File: src/rtl/dpi_timing_generator.sv
// Pi-side DPI output timing: an 864x625 raster advanced on the sysClkPhase pixel strobe,
// with registered sync/enable/coordinate outputs and genlock realignment to pixel (0,0).
module dpi_timing_generator #(
  parameter logic [2:0] PIXEL_PHASE = 3'd0,
  parameter int         H_ACTIVE    = 720,
  parameter int         H_FP        = 12,
  parameter int         H_SYNC      = 64,
  parameter int         H_BP        = 68,
  parameter int         V_ACTIVE    = 576,
  parameter int         V_FP        = 5,
  parameter int         V_SYNC      = 5,
  parameter int         V_BP        = 39
) (
  input  logic       sysClk,
  input  logic       nReset,
  input  logic [2:0] sysClkPhase,
  input  logic       genlock_req,
  output logic       pixel_tick,
  output logic       hsync_n,
  output logic       vsync_n,
  output logic       display_enable,
  output logic       frame_start_flag,
  output logic [9:0] pixel_x,
  output logic [9:0] pixel_y,
  output logic       genlock_pending
);

  localparam int H_TOTAL = H_ACTIVE + H_FP + H_SYNC + H_BP;
  localparam int V_TOTAL = V_ACTIVE + V_FP + V_SYNC + V_BP;

  localparam logic [9:0] H_LAST   = 10'(H_TOTAL - 1);
  localparam logic [9:0] V_LAST   = 10'(V_TOTAL - 1);
  localparam logic [9:0] H_ACT    = 10'(H_ACTIVE);
  localparam logic [9:0] V_ACT    = 10'(V_ACTIVE);
  localparam logic [9:0] HS_FIRST = 10'(H_ACTIVE + H_FP);
  localparam logic [9:0] HS_LAST  = 10'(H_ACTIVE + H_FP + H_SYNC - 1);
  localparam logic [9:0] VS_FIRST = 10'(V_ACTIVE + V_FP);
  localparam logic [9:0] VS_LAST  = 10'(V_ACTIVE + V_FP + V_SYNC - 1);

  logic       tick;
  logic [9:0] h_cnt_q, h_cnt_d;
  logic [9:0] v_cnt_q, v_cnt_d;
  logic       genlock_pending_q, genlock_pending_d;
  logic       pixel_tick_q, pixel_tick_d;
  logic       hsync_n_q, hsync_n_d;
  logic       vsync_n_q, vsync_n_d;
  logic       display_enable_q, display_enable_d;
  logic       frame_start_q, frame_start_d;
  logic [9:0] pixel_x_q, pixel_x_d;
  logic [9:0] pixel_y_q, pixel_y_d;
  logic       active_next;
  logic       hsync_region;
  logic       vsync_region;

  assign tick = (sysClkPhase == PIXEL_PHASE);

  // A pending genlock overrides the natural advance, so a request landing on the
  // natural frame wrap still yields a single (0,0) and a single frame start.
  always_comb begin
    h_cnt_d = h_cnt_q;
    v_cnt_d = v_cnt_q;
    if (tick) begin
      if (genlock_pending_q) begin
        h_cnt_d = '0;
        v_cnt_d = '0;
      end else if (h_cnt_q == H_LAST) begin
        h_cnt_d = '0;
        v_cnt_d = (v_cnt_q == V_LAST) ? '0 : v_cnt_q + 10'd1;
      end else begin
        h_cnt_d = h_cnt_q + 10'd1;
      end
    end
  end

  // A request sampled on a tick edge is held over for the following tick.
  always_comb begin
    genlock_pending_d = genlock_req | (genlock_pending_q & ~tick);
  end

  always_comb begin
    active_next      = (h_cnt_d < H_ACT) && (v_cnt_d < V_ACT);
    hsync_region     = (h_cnt_d >= HS_FIRST) && (h_cnt_d <= HS_LAST);
    vsync_region     = (v_cnt_d >= VS_FIRST) && (v_cnt_d <= VS_LAST);
    pixel_tick_d     = tick;
    hsync_n_d        = hsync_n_q;
    vsync_n_d        = vsync_n_q;
    display_enable_d = display_enable_q;
    pixel_x_d        = pixel_x_q;
    pixel_y_d        = pixel_y_q;
    frame_start_d    = 1'b0;
    if (tick) begin
      hsync_n_d        = ~hsync_region;
      vsync_n_d        = ~vsync_region;
      display_enable_d = active_next;
      pixel_x_d        = active_next ? h_cnt_d : '0;
      pixel_y_d        = active_next ? v_cnt_d : '0;
      frame_start_d    = (h_cnt_d == '0) && (v_cnt_d == '0);
    end
  end

  // Counters park at the last dot of the last line so the first tick opens a frame.
  always_ff @(posedge sysClk or negedge nReset) begin
    if (!nReset) begin
      h_cnt_q           <= H_LAST;
      v_cnt_q           <= V_LAST;
      genlock_pending_q <= 1'b0;
      pixel_tick_q      <= 1'b0;
      hsync_n_q         <= 1'b1;
      vsync_n_q         <= 1'b1;
      display_enable_q  <= 1'b0;
      frame_start_q     <= 1'b0;
      pixel_x_q         <= '0;
      pixel_y_q         <= '0;
    end else begin
      h_cnt_q           <= h_cnt_d;
      v_cnt_q           <= v_cnt_d;
      genlock_pending_q <= genlock_pending_d;
      pixel_tick_q      <= pixel_tick_d;
      hsync_n_q         <= hsync_n_d;
      vsync_n_q         <= vsync_n_d;
      display_enable_q  <= display_enable_d;
      frame_start_q     <= frame_start_d;
      pixel_x_q         <= pixel_x_d;
      pixel_y_q         <= pixel_y_d;
    end
  end

  assign pixel_tick       = pixel_tick_q;
  assign hsync_n          = hsync_n_q;
  assign vsync_n          = vsync_n_q;
  assign display_enable   = display_enable_q;
  assign frame_start_flag = frame_start_q;
  assign pixel_x          = pixel_x_q;
  assign pixel_y          = pixel_y_q;
  assign genlock_pending  = genlock_pending_q;

endmodule
File: config.mk
export PLATFORM = asap7
export DESIGN_NAME = dpi_timing_generator
export DESIGN_NICKNAME = d
export VERILOG_FILES = /design/src/rtl/dpi_timing_generator.sv
export SDC_FILE = /design/constraint.sdc
export NUM_CORES = 1
export LEC_CHECK = 0
export BUFFER_PORTS_ARGS = -buffer_cell BUFx2_ASAP7_75t_R
export CORE_UTILIZATION = 30
export CORNER = BC
export DETAILED_ROUTE_END_ITERATION = 8
export HOLD_SLACK_MARGIN = 3.0
export SYNTH_ARGS = -nofsm -noshare
export SYNTH_HDL_FRONTEND = slang
export SYNTH_SLANG_ARGS = --single-unit
File: constraint.sdc
# times in ps, capacitances in fF
create_clock -name sysClk -period 260 [get_ports sysClk]
set_input_delay 26 -clock sysClk [delete_from_list [all_inputs] [get_ports sysClk]]
set_output_delay 26 -clock sysClk [all_outputs]
set_load 10 [all_outputs]
After elaboration in Yosys (flattened, before gate mapping)
Index checks and enable logic that the tools add are counted.
{ "totals": {"latch_bits": 0, "n_memories": 0, "reg_bits": 46, "wordCells": 42, "mem_bits_rw": 0, "out_inout_bits": 26, "rom_bits": 0} }
{ "op_classes": {"n_mul": 0, "eq_ne": 2, "n_shift": 0, "bitwise_logic": 5, "div_mod_pow": 0, "n_addsub": 2, "n_mux": 10, "n_reduce_logical": 7, "magnitude_cmp": 6} }
{ "op_table": {"columns": ["op", "count"], "rows": [
  ["two-way mux 10 bit", 9],
  ["adder 10 x 1 -> 10 bit (second input constant)", 2],
  ["equality test 10 bit (second input constant)", 2],
  [">= comparator 10 bit (second input constant)", 2],
  ["<= comparator 10 bit (second input constant)", 2],
  ["logical NOT 10 bit", 2],
  ["< comparator 10 bit (second input constant)", 2],
  ["logical AND 1 bit", 4],
  ["logical NOT 3 bit", 1],
  ["inverter 1 bit", 3],
  ["bitwise AND 1 bit", 1],
  ["two-way mux 1 bit", 1],
  ["OR 1 bit", 1]
]} }

Depth between registers and ports, before layout
{ "logic_depth": {"ltp_word": 8, "depth_mapped": 10} }

Least setup slack after synthesis
No wires, ideal clock.
{ "synth_timing": {"kind": "reg-to-reg", "startpoint": "register h_cnt_q[0]", "endpoint": "register frame_start_q, in the netlist frame_start_flag", "synth_period_minus_slack_ps": 279.9, "path_slack_ps": -19.9, "stages_incl_launch_ff": 11, "t_arrival_ps": 265.0, "required_time_ps": 245.1, "n_path_buf": 3, "setup_ps": 14.9, "path_cell_list": "DFFASRHQNx1 BUFx6f OR5x1 BUFx3 OR5x1 OR3x1 OA211x2 BUFx6f AO21x1 NOR3x1 AND4x2"} }
{ "synth_via": {"elab_chain_cells": 7} }
{ "synth_lines": {"columns": ["element", "line", "source"], "rows": [
  ["from (decl)", "41", "logic [9:0] h_cnt_q, h_cnt_d;"],
  ["from (signal assigned)", "115", "h_cnt_q <= h_cnt_d;"],
  ["adder 10 x 1 -> 10 bit / equality test 10 bit (equally long branches)", "70, 66", null],
  ["two-way mux 10 bit *", "66", "end else if (h_cnt_q == H_LAST) begin"],
  ["two-way mux 10 bit *", "63", "if (genlock_pending_q) begin"],
  ["two-way mux 10 bit *", "62", "if (tick) begin"],
  ["net h_cnt_d[9]", "41", null],
  ["logical NOT 10 bit *", "97", "frame_start_d = (h_cnt_d == '0) && (v_cnt_d == '0);"],
  ["logical AND 1 bit *", "97", null],
  ["two-way mux 1 bit *", "91", "if (tick) begin"],
  ["net frame_start_d", "48", "logic frame_start_q, frame_start_d;"],
  ["to (signal assigned)", "122", "frame_start_q <= frame_start_d;"],
  ["to (decl)", "48", null]
]} }
The timed path passes the listed nets; every way through them passes the cells marked *.
A chain may end at the register's enable or synchronous reset.

Worst setup path after layout
{ "layout_timing": {"startpoint": "register h_cnt_q[1]", "endpoint": "register vsync_n_q, in the netlist vsync_n"} }
{ "layout_via": {"elab_chain_cells": 7} }
{ "layout_lines": {"columns": ["element", "line", "source"], "rows": [
  ["equality test 10 bit *", "66", null],
  ["two-way mux 10 bit *", "66", null],
  ["two-way mux 10 bit *", "63", null],
  ["two-way mux 10 bit *", "62", null],
  [">= comparator 10 bit / <= comparator 10 bit (equally long branches)", "83", "vsync_region = (v_cnt_d >= VS_FIRST) && (v_cnt_d <= VS_LAST);"],
  ["logical AND 1 bit *", "83", null],
  ["inverter 1 bit *", "93", "vsync_n_d = ~vsync_region;"],
  ["to (signal assigned)", "120", "vsync_n_q <= vsync_n_d;"],
  ["to (decl)", "46", "logic vsync_n_q, vsync_n_d;"]
]} }
Every way passes the cells marked *; elsewhere a longest branch is shown, timed or not.

==> results_tabular.tex <==
\begin{tabular}{lr}
\hline
Metric & Value \\
\hline
\multicolumn{2}{l}{\textbf{Floorplanning}} \\
Count of standard-cell rows & 41 \\
Core region area & 126 µm² \\
Initial standard-cell utilization of the core & 31.2\% \\
Number of I/O pins & 32 \\
Total Die Area & 180 µm² \\
Die boundary width & 13.4 µm \\
Die height & 13.4 µm \\
\multicolumn{2}{l}{\textbf{Drt}} \\
Number of remaining DRC errors & 0 \\
Number of nets with antenna violations after routing & 0 \\
Average wire length per cell after detail routing & about 1.9 µm \\
Final WL & 893 µm \\
Post-DR vias/cell & 6.72 \\
Detailed Route Iter0 Violations & 93 \\
Detailed-route via count & 3,190 \\
Total iterations of the first detailed-routing run & 4 \\
\multicolumn{2}{l}{\textbf{Job}} \\
Count of max-cap constraint violations & 0 \\
\multicolumn{2}{l}{\textbf{Global route}} \\
Overflow left after global routing & 0 \\
Number of global-route vias before repair & 2,854 \\
Overall Global Routing Usage & 6.26\% \\
Largest net degree at the start of global routing & 36 \\
First-pass GRT wire length & approximately 1500 µm \\
\multicolumn{2}{l}{\textbf{Timing}} \\
Total setup violations reported at the end of the flow & 0 \\
Hold WS & approximately 3.3 ps \\
Final period demand of the worst path & 258 ps \\
Count of pins over their slew limit & 0 \\
Final Skew & 3.07 ps \\
Worst max-slew margin expressed relative to the limit & 58.2\% \\
Fmax achieved & roughly 3.9 GHz \\
Slack of the critical path & 2.48 ps \\
Final number of hold-violating endpoints & 0 \\
Part of the cycle the worst path needs & 99.0\% \\
Setup repair after global routing missed its margin & true \\
Worst-Margin Slew & 134 ps \\
\multicolumn{2}{l}{\textbf{Setup path}} \\
Critical path buffers and inverters & 2 \\
Crit Reg-Reg Startpoint & h\_cnt\_q[1] \\
Worst flop-to-flop path endpoint & vsync\_n \\
Highest fanout seen on the critical path & 6 \\
CP max-delay cell & DFFASRHQNx1\_ASAP7\_75t\_R \\
Family with the most delay on the worst path & simple AND/OR/NAND/NOR gates \\
Slack of the worst reg-to-reg path & around 2.5 ps \\
Arrival time reported for the critical path endpoint & 289 ps \\
Type of the worst setup path & reg2reg \\
Cell chain of the critical path & OR3x1 > OR5x1 > BUFx6f > BUFx6f > OR5x1 > AO22x2 > NAND2x1 > OA22x2 > OA22x2 \\
Delay of the slowest cell on the worst path & 50 ps \\
Crit. End Element & flop \\
Req. time, crit path & 291 ps \\
Critical path startpoint & h\_cnt\_q[1] \\
Startpoint type of the worst setup path & flop \\
Worst reg2reg path depth & 9 \\
\multicolumn{2}{l}{\textbf{Finish}} \\
Count of placed standard cells in the final layout, fillers left out & 475 \\
Fraction of layout cells with a size suffix above 1 & approximately 36\% \\
Area of all placed cells without fillers & 50.4 µm² \\
Inserted Diodes & 0 \\
Area grow syn2layout & 28.9\% \\
Final core utilization & 40.2\% \\
Layout net count & roughly 400 \\
\multicolumn{2}{l}{\textbf{Logic synthesis}} \\
Combinational family with the most area after synthesis & simple AND/OR/NAND/NOR gates \\
Fraction of synthesized cell area in xor and xnor cells & 2.05\% \\
Simple-gate area share of the yosys netlist & 23.6\% \\
Cell count after synthesis & 277 \\
Synthesized area & 39.1 µm² \\
Sequential element share of the synthesized area & 44.6\% \\
\#FFs+latches synth & 46 \\
Count of yosys warnings during synthesis & 1 \\
Syn Area/Cell & approximately 0.14 µm² \\
Adder and majority gate portion of the synthesized area & 0\% \\
Compound-Gate Fraction of Synth Area & 19.4\% \\
Synth unique cells & 36 \\
\multicolumn{2}{l}{\textbf{Place}} \\
Total cell area at the placement stage & 47.5 µm² \\
Post-placement cell count & 451 \\
Buffers added on ports & 31 \\
Placer congestion estimate & 0.604 \\
DP Wirelength & 653 µm \\
Post-Place Setup Slack & -4.39 ps \\
\multicolumn{2}{l}{\textbf{Power and ir drop}} \\
Switching power share of the total & 41.2\% \\
Portion of total power attributed to sequential cells & 37.6\% \\
Relative contribution of combinational cells to total power & around 39\% \\
Worst voltage drop across the vdd grid & 3.05 mV \\
Design internal power & about 390 µW \\
Switching power & 271 µW \\
Leak pwr & 0.0276 µW \\
PD cells & 13,000 nW/µm² \\
Clock network power share & about 23\% \\
\multicolumn{2}{l}{\textbf{Clock network}} \\
Clock-pin transition on the worst setup and hold timing paths & around 19 ps \\
Clk Latency, worst-skew pair & 44 ps \\
Clock buffer count from CTS & 5 \\
Level count of the clock H-tree & 2 \\
CTS root buf & BUFx4\_ASAP7\_75t\_R \\
Number of clock sinks & 46 \\
TritonCTS clock tree & built \\
Maximum number of buffers from clock root to sink & 2 \\
\multicolumn{2}{l}{\textbf{Status}} \\
Status & completed \\
\multicolumn{2}{l}{\textbf{Hold path}} \\
Path type of the worst min-delay path & in2async \\
\hline
\end{tabular}
## power by group through the flow
stage	sequential [µW]	combinational (µW)	clock [µW]
4_1_cts	248	259	154
3_3_place_gp	253	251	0
6_report	248	258	152
2_1_floorplan	254	191	0
3_5_place_dp	254	252	0
5_1_grt	250	269	161
## cells by family after synthesis
| group | Yosys count |
|---|---|
| buf+inv | 73 |
| compound gates | 60 |
| simple gates | 92 |
| other cells | 1 |
| flops | 46 |
| xor+xnor | 5 |
## worst reg2reg max path: cells and delay by family, from the launching register on
family / cells / stage delay (ps)
AO/OA/AOI/OAI: 3 / 57
flip-flops: 1 / 50
buffers and inverters: 2 / 34
AND/OR/NAND/NOR: 4 / 105
## cells in the mapped netlist (all sizes together)
library cell  number  area share [%]
INV               52             5.8
DFFASRHQN         46              45
AO32              21             6.3
BUF               21             4.4
NAND2             14             3.1
AND2              11             2.5
OR3               11             2.6
OR4               11             2.9
OR5               10             3.0
AND3               9             2.0
AND4               9             2.4
OAI21              8             2.4
AO21               6             1.3
NOR3               6             2.5
OA211              6             1.8
OR2                5             1.1
AND5               3            0.89
NOR2               3            0.67
OA21               3            0.78
OA22               3             1.1
OA31               3             1.7
XNOR2              3             1.2
AO221              2            0.75
AO22               2            0.67
AO31               2             1.2
OAI22              2            0.75
XOR2               2            0.82
AOI21              1            0.30
AOI22              1            0.37
TIEHI              1            0.11
## layout make-up
cell class,instances,area (µm²)
Clock buffer,6,0.685
Clock inverter,1,0.0729
Fill cell,622,75.1
Inverter,52,2.29
Multi-Input combinational cell,158,18.3
Sequential cell,46,17.4
Tap cell,82,2.39
Tie cell,46,2.01
Timing Repair Buffer,84,7.28
## how the worst max path moves through the flow
stage / cells past startpoint / endpoint
6_report: 9 / vsync_n
5_1_grt: 10 / pixel_y[8]
4_1_cts: 8 / pixel_x[5]
3_5_place_dp: 8 / vsync_n
3_3_place_gp: 8 / pixel_x[9]
2_1_floorplan: 9 / frame_start_flag
## per-layer routing
| metal | wire, µm | share of wire (%) | track usage (%) |
|---|---|---|---|
| M7 | 0 | 0 | 0 |
| M6 | 0 | 0 | 0 |
| M5 | 26 | 2.9 | 1.83 |
| M4 | 81 | 9.1 | 1.38 |
| M3 | 434 | 49 | 12.3 |
| M2 | 350 | 39 | 15.2 |
## cells in the final DEF, fill, tap and decap left out, types with 10 or more instances in the layout
cell type / Yosys / final
NAND2x1_ASAP7_75t_R: 14 / 13
INVx1_ASAP7_75t_R: 52 / 51
BUFx3_ASAP7_75t_R: 4 / 44
AND2x2_ASAP7_75t_R: 11 / 11
DFFASRHQNx1_ASAP7_75t_R: 46 / 46
BUFx2_ASAP7_75t_R: 15 / 33
TIEHIx1_ASAP7_75t_R: 1 / 46
OR5x1_ASAP7_75t_R: 10 / 10
AO32x1_ASAP7_75t_R: 21 / 20
OR4x1_ASAP7_75t_R: 10 / 10
## metrics by stage
step / TNS (ps) / total power (µW)
4_1_cts: -10.4 / 660
6_report: 0 / 658
3_5_place_dp: -54.7 / 506
2_1_floorplan: -14.4 / 446
3_3_place_gp: -47.7 / 504
5_1_grt: -12.7 / 679
## registers in the layout, summed over array words and instances (netlist names)
signal,count
h_cnt_q,10
pixel_x,10
pixel_y,10
v_cnt_q,10
display_enable,1
frame_start_flag,1
genlock_pending,1
hsync_n,1
pixel_tick,1
vsync_n,1
## repair_timing
item | in CTS | in global routing
endpoints found under the setup margin | 20 | 23
setup buffers | 10 | 3
gates resized for setup | 11 | 3
endpoints found under the hold margin | 1 | 1
pin swaps | 23 | 9
hold buffers | 1 | 1
gates cloned | 2 | 0
(Power assumes the default switching activity.)
